**src/rtl/fpu_out_sched.sv**
```systemverilog
// fpu_out_sched: picks one of the divide, multiply and add result pipes for
// the single CPX request slot and registers the winner's ID, thread and pipe
// onehot. Divide has top priority and add/mul alternate round-robin.
// Optional macro FPU_OUT_STARVE_EN adds a saturating counter. After
// STARVE_MAX consecutive divide grants taken while add or mul is waiting,
// the add/mul round-robin winner is granted ahead of divide.
module fpu_out_sched #(
  parameter int ID_W       = 10,
  parameter int STARVE_MAX = 4
) (
  input  logic            rclk,
  input  logic            rst,
  input  logic            div_req,
  input  logic            mul_req,
  input  logic            add_req,
  input  logic [ID_W-1:0] div_id,
  input  logic [ID_W-1:0] mul_id,
  input  logic [ID_W-1:0] add_id,
  input  logic            cpx_stall,
  output logic            div_gnt,
  output logic            mul_gnt,
  output logic            add_gnt,
  output logic [ID_W-3:0] fp_cpx_req_cq,
  output logic [1:0]      req_thread,
  output logic [2:0]      dest_rdy,
  output logic            req_vld
);

  // Stop elaboration if the counter limit does not fit the 4-bit counter.
  if (STARVE_MAX < 1 || STARVE_MAX > 15) begin : g_bad_starve_max
    $error("fpu_out_sched: STARVE_MAX must be in 1..15");
  end

  typedef struct packed {
    logic [ID_W-3:0] vec;
    logic [1:0]      thr;
  } cpx_req_t;

  logic     add_ptr_q, add_ptr_d;   // 1 = add preferred over mul
  logic     can_gnt;
  logic     rr_any, rr_add, rr_mul;
  logic     preempt;
  cpx_req_t win_d;

  assign can_gnt = !rst && !cpx_stall;
  assign rr_any  = add_req || mul_req;
  assign rr_add  = add_req && (add_ptr_q || !mul_req);
  assign rr_mul  = mul_req && (!add_ptr_q || !add_req);

`ifdef FPU_OUT_STARVE_EN
  localparam logic [3:0] STARVE_LIM = 4'(STARVE_MAX);

  logic [3:0] starve_q, starve_d;

  assign preempt = (starve_q == STARVE_LIM) && rr_any;

  // Count divide grants taken while add/mul wait. A stall freezes the count.
  always_comb begin
    starve_d = starve_q;
    if (cpx_stall) begin
      starve_d = starve_q;
    end else if (!rr_any || add_gnt || mul_gnt) begin
      starve_d = '0;
    end else if (div_gnt && starve_q != STARVE_LIM) begin
      starve_d = starve_q + 4'd1;
    end
  end

  // Starvation counter register.
  always_ff @(posedge rclk) begin
    if (rst) starve_q <= '0;
    else     starve_q <= starve_d;
  end
`else
  assign preempt = 1'b0;
`endif

  // Grants. At most one is high, and none is high during reset or stall.
  assign div_gnt = can_gnt && div_req && !preempt;
  assign mul_gnt = can_gnt && rr_mul && (!div_req || preempt);
  assign add_gnt = can_gnt && rr_add && (!div_req || preempt);

  // Winner ID mux. With no grant the fields load as zero.
  always_comb begin
    win_d = '0;
    if (div_gnt)      win_d = cpx_req_t'(div_id);
    else if (mul_gnt) win_d = cpx_req_t'(mul_id);
    else if (add_gnt) win_d = cpx_req_t'(add_id);
  end

  // The pointer flips only when an add or mul actually wins the slot.
  always_comb begin
    add_ptr_d = add_ptr_q;
    if (add_gnt || mul_gnt) add_ptr_d = !add_ptr_q;
  end

  // Arbitration state and the registered CPX request.
  always_ff @(posedge rclk) begin
    if (rst) begin
      add_ptr_q     <= 1'b0;
      req_vld       <= 1'b0;
      dest_rdy      <= 3'b000;
      fp_cpx_req_cq <= '0;
      req_thread    <= 2'b00;
    end else begin
      add_ptr_q     <= add_ptr_d;
      req_vld       <= div_gnt || mul_gnt || add_gnt;
      dest_rdy      <= {div_gnt, mul_gnt, add_gnt};
      fp_cpx_req_cq <= win_d.vec;
      req_thread    <= win_d.thr;
    end
  end

endmodule
```
**config.mk**
```make
export PLATFORM = ihp-sg13g2
export DESIGN_NAME = fpu_out_sched
export DESIGN_NICKNAME = d
export VERILOG_FILES = /design/src/rtl/fpu_out_sched.sv
export SDC_FILE = /design/constraint.sdc
export NUM_CORES = 1
export LEC_CHECK = 0
export BUFFER_PORTS_ARGS = -buffer_cell sg13g2_buf_2
export CAP_MARGIN = 20
export CORE_AREA = 25 25 88 91
export CTS_CLUSTER_DIAMETER = 200
export CTS_CLUSTER_SIZE = 5
export DETAILED_ROUTE_END_ITERATION = 8
export DIE_AREA = 0 0 113 116
export PLACE_DENSITY = 0.67
export SLEW_MARGIN = 0
export SYNTH_ARGS = -nofsm -noshare
export SYNTH_HDL_FRONTEND = slang
export SYNTH_SLANG_ARGS = --single-unit
```
**constraint.sdc**
```tcl
create_clock -name rclk -period 1.2 [get_ports rclk]
set_clock_uncertainty 0.2 [all_clocks]
set_input_delay 0 -clock rclk [delete_from_list [all_inputs] [get_ports rclk]]
set_output_delay 0 -clock rclk [all_outputs]
set_load 0.1 [all_outputs]
```
[After elaboration in Yosys (flattened, before gate mapping)]
Cells that the tools add are included.
Storage, ports and cells
  logic and storage cells: 27
  output and inout bits: 17
  input port bits: 36
  register bits: 15
Cells by class
  reduce and logical (&&, ||, !) cells: 19
  mux-type cells: 3
Operator list (count)
  $mux W10: 3
  $logic_and A1 B1 Y1: 8
  $logic_not A1 Y1: 6
  $logic_or A1 B1 Y1: 5

[Depth between registers and ports, before layout]
Gate-level depths: netlist (run 1).
  depth after elaboration: 8
  gate-level depth with buffers: 4
  gate-level depth less buffers: 3

[Worst setup path after synthesis (run 1)]
OpenSTA, ideal clock, no wires.
  kind: reg2out
  start: register add_ptr_q
  end: output port mul_gnt
  data required time: 1000 ps
  stages on the path, launching flop included: 4
  path buffers: 1
  arrival time: 800 ps
  setup slack: 200 ps
  cells stage by stage: dfrbpq_1 nand2_1 buf_1 and3_1
On the way
  longest elaborated chain between the ends: 5
RTL lines
  start, declared: RTL line 39  | logic add_ptr_q, add_ptr_d;
  start signal, assigned: RTL line 106  | add_ptr_q <= add_ptr_d;
  $logic_not A1 Y1: RTL line 48  | assign rr_mul = mul_req && (!add_ptr_q || !add_req);
  $logic_or A1 B1 Y1: RTL line 48
  $logic_and A1 B1 Y1: RTL line 48
  $logic_and A1 B1 Y1 (2 in a row): RTL line 80  | assign mul_gnt = can_gnt && rr_mul && (!div_req || preempt);
  end, declared: RTL line 21  | output logic mul_gnt,
No other way between the ends.

[Worst setup path after layout (run 1)]
  start: input port add_req
  end: output port mul_gnt
On the way
  longest elaborated chain between the ends: 5
RTL lines
  start, declared: RTL line 15  | input logic add_req,
  $logic_not A1 Y1: RTL line 48
  $logic_or A1 B1 Y1: RTL line 48
  $logic_and A1 B1 Y1: RTL line 48
  $logic_and A1 B1 Y1 (2 in a row): RTL line 80
No other way between the ends.

==> results of run 1 <==
stage by stage:
step	TNS [ps]	std cells	setup slack [ps]	area, um^2
floorplan	0	95	200	1520
global placement	0	151	195	2080
detailed placement	0	151	168	2080
CTS	0	202	2.11	2870
global route	-7.14	203	-7.14	2890
finish	0	203	40.2	2890
flip-flops by register name, indices dropped and copies added, names as in the netlist:
name,flops
add_ptr_q,1
fp_cpx_req_cq,8
req_vld,1
req_thread,2
dest_rdy,3
critical path, cell delays in order:
cell and delay (ps):
buf_2 60, dlygate4sd3_1 390, nand2_2 80, buf_2 130, and3_1 180, buf_16 110
worst max-delay path by stage:
| stage | start | end | depth (start not counted) |
|---|---|---|---|
| 5_1_grt | add_req | mul_gnt | 6 |
| 3_3_place_gp | div_req | fp_cpx_req_cq[6]$_SDFF_PP0_ | 5 |
| 2_1_floorplan | add_ptr_q$_SDFFE_PP0P_ | mul_gnt | 3 |
| 6_report | add_req | mul_gnt | 6 |
| 3_5_place_dp | add_ptr_q$_SDFFE_PP0P_ | req_thread[0]$_SDFF_PP0_ | 4 |
| 4_1_cts | add_ptr_q$_SDFFE_PP0P_ | mul_gnt | 4 |
repair_timing:
action	in CTS	in global routing
resized for setup	0	5
setup endpoints to repair	0	4
endpoints found under the hold margin	15	5
hold buffers	45	1
Yosys cell counts:
cell type,count,area share
buf_4,1,0.010
nor3_2,1,0.012
buf_2,2,0.013
or3_1,1,0.0090
tiehi,1,0.0051
nand4_1,20,0.15
nor2_1,2,0.010
buf_1,3,0.015
nor2b_1,1,0.0064
nand2b_1,1,0.0064
and3_1,4,0.036
dfrbpq_1,15,0.52
a21oi_1,1,0.0064
nand3_1,20,0.13
o21ai_1,1,0.0064
buf_8,2,0.033
nand2_1,1,0.0051
nor3_1,1,0.0064
or2_1,1,0.0064
and2_1,2,0.013
layer usage:
metal / routed length [um] / vias up
Metal5: 3 / -
Metal4: 201 / 2
Metal3: 2020 / 49
Metal1: - / 548
Metal2: 3200 / 533
report_power, final:
| part | switching (W) | internal (W) |
|---|---|---|
| Combinational | 0.000158 | 0.000143 |
| Sequential | 0.00000452 | 0.000701 |
| Clock | 0.000109 | 0.0000847 |
| Total | 0.000272 | 0.000928 |
cell type report:
cell class / count / area [um^2]
repair buffers: 110 / 1420
fillers: 173 / 1120
flip-flops and latches: 15 / 735
multi-input cells: 57 / 577
tie cells: 15 / 109
clock buffers: 5 / 45.4
clock inverters: 1 / 5.44
cells by family (layout without fill, tap and decap cells):
kind of cell,Yosys count,in the layout,share of synthesized area
AND/OR/NAND/NOR,55,55,0.392
flip-flops,15,15,0.519
buffers and inverters,8,116,0.0717
AO/OA/AOI/OAI,2,2,0.0128
other,1,15,0.00512
==> impl_metrics.csv, run 1 <==
group,metric,value,unit
cells_and_area,area_growth,104,%
route,postRouteAntennaNets,0,
clock_tree,clk_transition_reported_paths,40,ps
grt,antenna_found_initial,0,
synthesis,synthCells,81,
critical_path,reg2reg_slack,80,ps
critical_path,r2r-start,"add_ptr_q$_SDFFE_PP0P_",
timing,slew_headroom,0.912,
timing,final-setup-viol-count,0,
power,design_power_total,0.00120,W
worst_hold_path,worstHoldStart,"mul_req",
route,drt_iter0_drc,106,
route,via_per_inst,5.58,
floorplan,core,0.00401,mm^2
clock_tree,numCtsBuffers,5,
timing,tightest_slew,221,ps
floorplan,std_cell_rows,17,
clock_tree,ctsHtreeMaxLevel,2,
run,maxCapViolations,0,
critical_path,crit_type,"in -> out",
grt,grt.total_usage,0.0589,
clock_tree,cts_tree,"done",
floorplan,dieWidth,113,um
cells_and_area,fin_nets,240,
grt,busiest_layer,"Metal2",
clock_tree,root_buffer,"buf_2",
synthesis,syn_avg_cell_area,17.5,um^2
grt,metal3_usage,0.0781,
synthesis,synth-seq-cells,15,
cells_and_area,final_common_cell,"buf_2",
synthesis,synth_warnings,1,
route,wl_per_cell,26.7,um
grt,grt_start_max_net_pins,9,
placement,io_buffer_count,52,
floorplan,die_area,0.0131,mm^2
critical_path,startpoint_type,"input pin",
worst_hold_path,hp-class,"in -> reg",
grt,grt_use_metal4,0,
timing,period_needed,1160,ps
grt,grt_pass1_wl,8150,um
clock_tree,clk_path_buf_depth,2,
placement,place_hpwl,3560,um
cells_and_area,n_antenna_cell,0,
timing,max_freq,862,MHz
floorplan,n_tap_cell,0,
timing,drv_fanout,0,
critical_path,critPathMaxFanout,7,
floorplan,start_util,0.353,
critical_path,critical_path_arrival,960,ps
route,dr.pass1.iters,4,
timing,timing.hold.ws,80.8,ps
power,p_leak,103,nW
critical_path,cp-end-kind,"output pin",
clock_tree,cts_sinks,15,
critical_path,r2r-end,"add_ptr_q$_SDFFE_PP0P_",
cells_and_area,finish.utilization,0.721,
outcome,outcome,"finished, final reports clean",
grt,grt_pass1_vias,1156,
critical_path,crit_required,1000,ps
power,p_per_area,416,mW/mm^2
cells_and_area,drive_gt1_frac,0.315,
synthesis,yosysSeqAreaShare,0.519,
grt,use_metal2,0.167,
placement,place.gp.congestion,0.531,
clock_tree,clock_latency,180,ps
critical_path,ff2ff_path_depth,3,
route,vias,1132,
timing,report.final.slew_viol_count,0,
grt,grt_overflow,0,
synthesis,synth.distinct_cells,20,
route,drt-total-wl,5420,um
route,drc_errors,0,
timing,period_share,0.966,
timing,hold_violations,0,
worst_hold_path,hold_depth,4,
worst_hold_path,min_to,"fp_cpx_req_cq[7]$_SDFF_PP0_",
synthesis,synth.cell_area,0.00142,mm^2
floorplan,dieHeight,116,um
floorplan,ioPinCount,53,
clock_tree,cts_setup_buffers,0,
cells_and_area,final_cell_mix,"buf_2, dlygate4sd3_1, nand4_1, nand3_1",
power,peakVddDrop,2.32,mV
Power figures use the tool's default switching activity.
==> inputs of run 2 (changes only) <==
--- a/config.mk
+++ b/config.mk
@@ -5,14 +5,15 @@
 export SDC_FILE = /design/constraint.sdc
 export NUM_CORES = 1
 export LEC_CHECK = 0
-export BUFFER_PORTS_ARGS = -buffer_cell sg13g2_buf_2
+export ABC_CLOCK_PERIOD_IN_PS = 1200
 export CAP_MARGIN = 20
 export CORE_AREA = 25 25 88 91
 export CTS_CLUSTER_DIAMETER = 200
 export CTS_CLUSTER_SIZE = 5
 export DETAILED_ROUTE_END_ITERATION = 8
 export DIE_AREA = 0 0 113 116
-export PLACE_DENSITY = 0.67
+export DONT_BUFFER_PORTS = 1
+export PLACE_DENSITY = 0.51
 export SLEW_MARGIN = 0
 export SYNTH_ARGS = -nofsm -noshare
 export SYNTH_HDL_FRONTEND = slang
==> impl_metrics.csv, run 2 (synthesis gave the netlist of run 1 again) <==
group,metric,value,unit
cells_and_area,finalNonFillerCells,122,
route,drc_errors,0,
critical_path,r2r-start,"add_ptr_q$_SDFFE_PP0P_",
critical_path,cp-end-kind,"register",
floorplan,ioPinCount,53,
timing,max_freq,895,MHz
critical_path,r2r-end,"add_ptr_q$_SDFFE_PP0P_",
clock_tree,numCtsBuffers,5,
clock_tree,cts_tree,"done",
placement,placed_area,0.00151,mm^2
timing,timing.hold.ws,-297,ps
grt,grt_pass1_vias,724,
cells_and_area,largestRegisters,"fp_cpx_req_cq: 8 flops, dest_rdy: 3 flops, req_thread: 2 flops",
timing,period_share,0.931,
cells_and_area,final_area,0.00189,mm^2
power,p_leak,142,nW
floorplan,die_area,0.0131,mm^2
cells_and_area,largest-register,"fp_cpx_req_cq",
critical_path,cp-endpoint,"add_ptr_q$_SDFFE_PP0P_",
cells_and_area,largest_reg_flops,8,
clock_tree,cts_sinks,15,
cells_and_area,drive_gt1_frac,0.0984,
cells_and_area,fin_nets,159,
clock_tree,ctsHtreeMaxLevel,2,
floorplan,core,0.00401,mm^2
worst_hold_path,hp-class,"in -> reg",
clock_tree,clk_transition_reported_paths,50,ps
timing,period_needed,1120,ps
timing,final-setup-viol-count,0,
timing,fin_setup_tns,0,ps
route,via_per_inst,5.89,
critical_path,critical_path_arrival,990,ps
critical_path,crit_required,1070,ps
route,wl_per_cell,32.2,um
placement,place.gp.congestion,0.590,
power,p_per_area,566,mW/mm^2
critical_path,reg2reg_slack,80,ps
floorplan,n_tap_cell,0,
route,postRouteAntennaNets,0,
critical_path,startpoint_type,"register",
floorplan,dieWidth,113,um
outcome,outcome,"complete, but fails checks",
placement,placed_cells,97,
grt,antenna_found_initial,0,
placement,io_buffer_count,0,
clock_tree,cts_setup_buffers,0,
timing,drv_fanout,0,
timing,report.final.slew_viol_count,0,
power,peakVddDrop,2.61,mV
clock_tree,root_buffer,"buf_2",
clock_tree,clk_path_buf_depth,2,
grt,grt_overflow,0,
floorplan,dieHeight,116,um
route,drt-total-wl,3930,um
grt,grt.total_usage,0.0425,
timing,hold_violations,13,
floorplan,std_cell_rows,17,
grt,grt_pass1_wl,5570,um
route,vias,718,
cells_and_area,final_cell_mix,"nand4_1, nand3_1, dlygate4sd3_1",
timing,slew_headroom,0.824,
placement,place_hpwl,3130,um
cells_and_area,n_fill_cell,250,
floorplan,start_util,0.353,
clock_tree,clock_latency,180,ps
route,dr.pass1.iters,5,
timing,tightest_slew,441,ps
cells_and_area,area_growth,33.3,%
grt,grt_start_max_net_pins,16,
outcome,violations,"negative hold slack",
route,drt_iter0_drc,34,
critical_path,crit_start,"add_ptr_q$_SDFFE_PP0P_",
critical_path,critPathMaxFanout,4,
run,maxCapViolations,0,
cells_and_area,n_antenna_cell,0,
timing,rsz0062_at_grt,"no",
critical_path,crit_type,"reg -> reg",
critical_path,ff2ff_path_depth,3,
run 2: changes by cell type in the layout (fill, tap and decap cells not counted), sizes merged:
cell / previous run / this run
buf: 69 / 15
dlygate4sd2: 1 / 0
dlygate4sd3: 45 / 19
run 2: final cells by class:
| cell class | count | area (um^2) | area share |
|---|---|---|---|
| clock inverters | 1 | 5.44 | 0.00288 |
| tie cells | 15 | 109 | 0.0576 |
| flip-flops and latches | 15 | 735 | 0.389 |
| repair buffers | 29 | 417 | 0.221 |
| clock buffers | 5 | 45.4 | 0.0240 |
| multi-input cells | 57 | 577 | 0.305 |
run 2: worst min path at each step:
stage | endpoint | depth (start not counted) | slack, ps | startpoint
CTS | dest_rdy[0]$_SDFF_PP0_ | 1 | -300 | add_req
detailed placement | add_ptr_q$_SDFFE_PP0P_ | 1 | -140 | rst
floorplan | add_ptr_q$_SDFFE_PP0P_ | 1 | -150 | rst
global placement | add_ptr_q$_SDFFE_PP0P_ | 1 | -140 | rst
global route | dest_rdy[0]$_SDFF_PP0_ | 1 | -330 | add_req
finish | dest_rdy[0]$_SDFF_PP0_ | 1 | -300 | add_req
run 2: timing repair:
item / in CTS / in global routing
hold buffers: 14 / 5
gates resized for setup: 1 / 3
pin swaps: 0 / 0
endpoints found under the setup margin: 1 / 1
endpoints found under the hold margin: 15 / 13
run 2: metal layers:
metal	up-vias	routed length (um)	GRT usage
Metal1	384	-	-
Metal2	316	2140	0.106
Metal3	18	1720	0.0677
Metal4	0	71	0
Metal5	-	0	0
run 2: report_power, final:
part	total, W	internal, W	switching (W)
logic	0.0000954	0.0000514	0.0000440
clock network	0.000195	0.0000847	0.000110
registers	0.000779	0.000701	0.0000773
total	0.00107	0.000837	0.000231
run 2: per-stage QoR:
stage	total power [W]	utilization	setup slack (ps)
6_report	0.00107	0.471	83.1
5_1_grt	0.00112	0.471	28.9
4_1_cts	0.00107	0.446	34.1
3_5_place_dp	0.000846	0.376	201
3_3_place_gp	0.000845	0.376	209
2_1_floorplan	0.000843	-	200
run 2: critical path: stages (launching register included):
cell	delay (ps)
dfrbpq_1	210
or3_1	160
a21oi_1	70
dlygate4sd3_1	370
==> inputs of run 3 (changes only) <==
--- a/config.mk
+++ b/config.mk
@@ -14,7 +14,7 @@
 export DIE_AREA = 0 0 113 116
 export DONT_BUFFER_PORTS = 1
 export PLACE_DENSITY = 0.51
-export SLEW_MARGIN = 0
+export REMOVE_ABC_BUFFERS = 1
 export SYNTH_ARGS = -nofsm -noshare
 export SYNTH_HDL_FRONTEND = slang
 export SYNTH_SLANG_ARGS = --single-unit
==> impl_metrics.csv, run 3 (synthesis gave the netlist of run 1 again) <==
group,metric,value,unit
outcome,outcome,"complete, but fails checks",
outcome,violations,"negative hold slack",
power,p_leak,137,nW
route,drt_iter0_drc,37,
cells_and_area,largest-register,"fp_cpx_req_cq",
placement,place_hpwl,3190,um
floorplan,n_tap_cell,0,
placement,place.gp.congestion,0.544,
route,wl_metal4,68,um
timing,final-setup-viol-count,0,
timing,max_freq,881,MHz
power,p_comb_frac,0.100,
cells_and_area,n_fill_cell,241,
timing,fin_setup_tns,0,ps
cells_and_area,area_growth,41.9,%
cells_and_area,largest_reg_flops,8,
cells_and_area,final_common_cell,"dlygate4sd3_1",
clock_tree,clk_path_buf_depth,2,
power,design_power_total,0.00108,W
route,via_per_inst,5.85,
route,vias,766,
timing,hold_violations,12,
grt,grt_overflow,0,
timing,period_share,0.946,
cells_and_area,drive_gt1_frac,0.0840,
grt,grt.total_usage,0.0434,
floorplan,ioPinCount,53,
clock_tree,clk_transition_reported_paths,50,ps
placement,post-place-ws,143,ps
power,clock_power_share,0.179,
route,dr_wl_metal3,1910,um
cells_and_area,finish.utilization,0.501,
timing,drv_fanout,0,
power,p_sw,0.000234,W
power,seqPwrFrac,0.721,
critical_path,cp_slowest_stage_delay,370,ps
floorplan,core,0.00401,mm^2
timing,setup_slack,64.5,ps
floorplan,std_cell_rows,17,
critical_path,crit_type,"reg -> reg",
grt,grt_pass1_wl,5780,um
floorplan,dieWidth,113,um
timing,tightest_slew,434,ps
route,dr.pass1.iters,4,
route,routedLengthmetal2,2240,um
run,maxCapViolations,0,
timing,report.final.slew_viol_count,0,
floorplan,die_area,0.0131,mm^2
critical_path,cp-end-kind,"register",
grt,grt_start_max_net_pins,16,
critical_path,startpoint_type,"register",
clock_tree,cts_setup_buffers,0,
floorplan,dieHeight,116,um
power,peakVddDrop,2.38,mV
clock_tree,ctsHtreeMaxLevel,2,
clock_tree,numCtsBuffers,5,
cells_and_area,final_cell_mix,"dlygate4sd3_1, nand4_1, nand3_1",
critical_path,path_buf_inv,1,
route,wl_per_cell,32.2,um
grt,antenna_found_initial,0,
critical_path,critPathTopFamily,"buffers and inverters",
timing,timing.hold.ws,-278,ps
clock_tree,cts_sinks,15,
power,p_sw_frac,0.217,
critical_path,crit_required,1070,ps
route,drt-total-wl,4220,um
power,p_per_area,537,mW/mm^2
clock_tree,cts_tree,"done",
cells_and_area,n_antenna_cell,0,
timing,rsz0062_at_grt,"no",
timing,slew_headroom,0.827,
route,postRouteAntennaNets,0,
cells_and_area,fin_nets,168,
placement,io_buffer_count,0,
power,intPower,0.000846,W
worst_hold_path,hp-class,"in -> reg",
floorplan,start_util,0.353,
critical_path,crit_chain,"or3_1 > a21oi_1 > dlygate4sd3_1",
critical_path,critical_path_arrival,1000,ps
critical_path,critPathMaxFanout,4,
cells_and_area,largestRegisters,"fp_cpx_req_cq: 8 flops, dest_rdy: 3 flops, req_thread: 2 flops",
placement,placed_area,0.00153,mm^2
route,drc_errors,0,
clock_tree,clock_latency,180,ps
critical_path,cp_slowest_cell,"dlygate4sd3_1",
grt,grt_pass1_vias,744,
clock_tree,root_buffer,"buf_2",
cells_and_area,final_area,0.00201,mm^2
timing,period_needed,1140,ps
-- run 3: power groups by stage --
stage                     Combinational, W  Clock [W]  Sequential, W
after detailed placement         0.0000588          0       0.000789
after global placement           0.0000574          0       0.000789
after global routing              0.000117   0.000226       0.000779
after CTS                        0.0000910   0.000201       0.000779
final                             0.000108   0.000193       0.000779
after floorplan                  0.0000422          0       0.000785
-- run 3: path summary, 6_finish.rpt --
path	startpoint	slack, ps	depth (start not counted)	end
max	add_ptr_q$_SDFFE_PP0P_	60	3	add_ptr_q$_SDFFE_PP0P_
min	add_req	-280	1	dest_rdy[0]$_SDFF_PP0_
max reg2reg	add_ptr_q$_SDFFE_PP0P_	60	3	add_ptr_q$_SDFFE_PP0P_
min reg2reg	add_ptr_q$_SDFFE_PP0P_	280	3	req_thread[0]$_SDFF_PP0_
-- run 3: final cells by class --
class | instances | area, um^2 | area share
flip-flops and latches | 15 | 735 | 0.366
multi-input cells | 57 | 577 | 0.287
repair buffers | 38 | 539 | 0.268
tie cells | 15 | 109 | 0.0542
clock buffers | 5 | 45.4 | 0.0226
clock inverters | 1 | 5.44 | 0.00271
-- run 3: worst register-to-register path: cells and delay by family (launching register included) --
kind,cells,stage delay (ps)
flops,1,210
compound gates,1,80
buf+inv,1,370
simple gates,1,160
-- run 3: stage by stage --
step / instances / hold slack (ps)
detailed placement: 99 / -142
CTS: 122 / -281
finish: 131 / -278
global placement: 99 / -144
floorplan: 87 / -147
global route: 131 / -292
-- run 3: routing by layer --
layer / share of wire / global-route usage / up-vias
Metal3: 0.45 / 0.0719 / 18
Metal2: 0.53 / 0.105 / 345
Metal4: 0.016 / 0 / 0
Metal5: 0 / 0 / -
Metal1: - / - / 403
-- run 3: timing repair --
action | CTS | global route
hold buffers | 17 | 9
resized for setup | 0 | 1
endpoints found under the hold margin | 16 | 11
setup endpoints to repair | 0 | 2
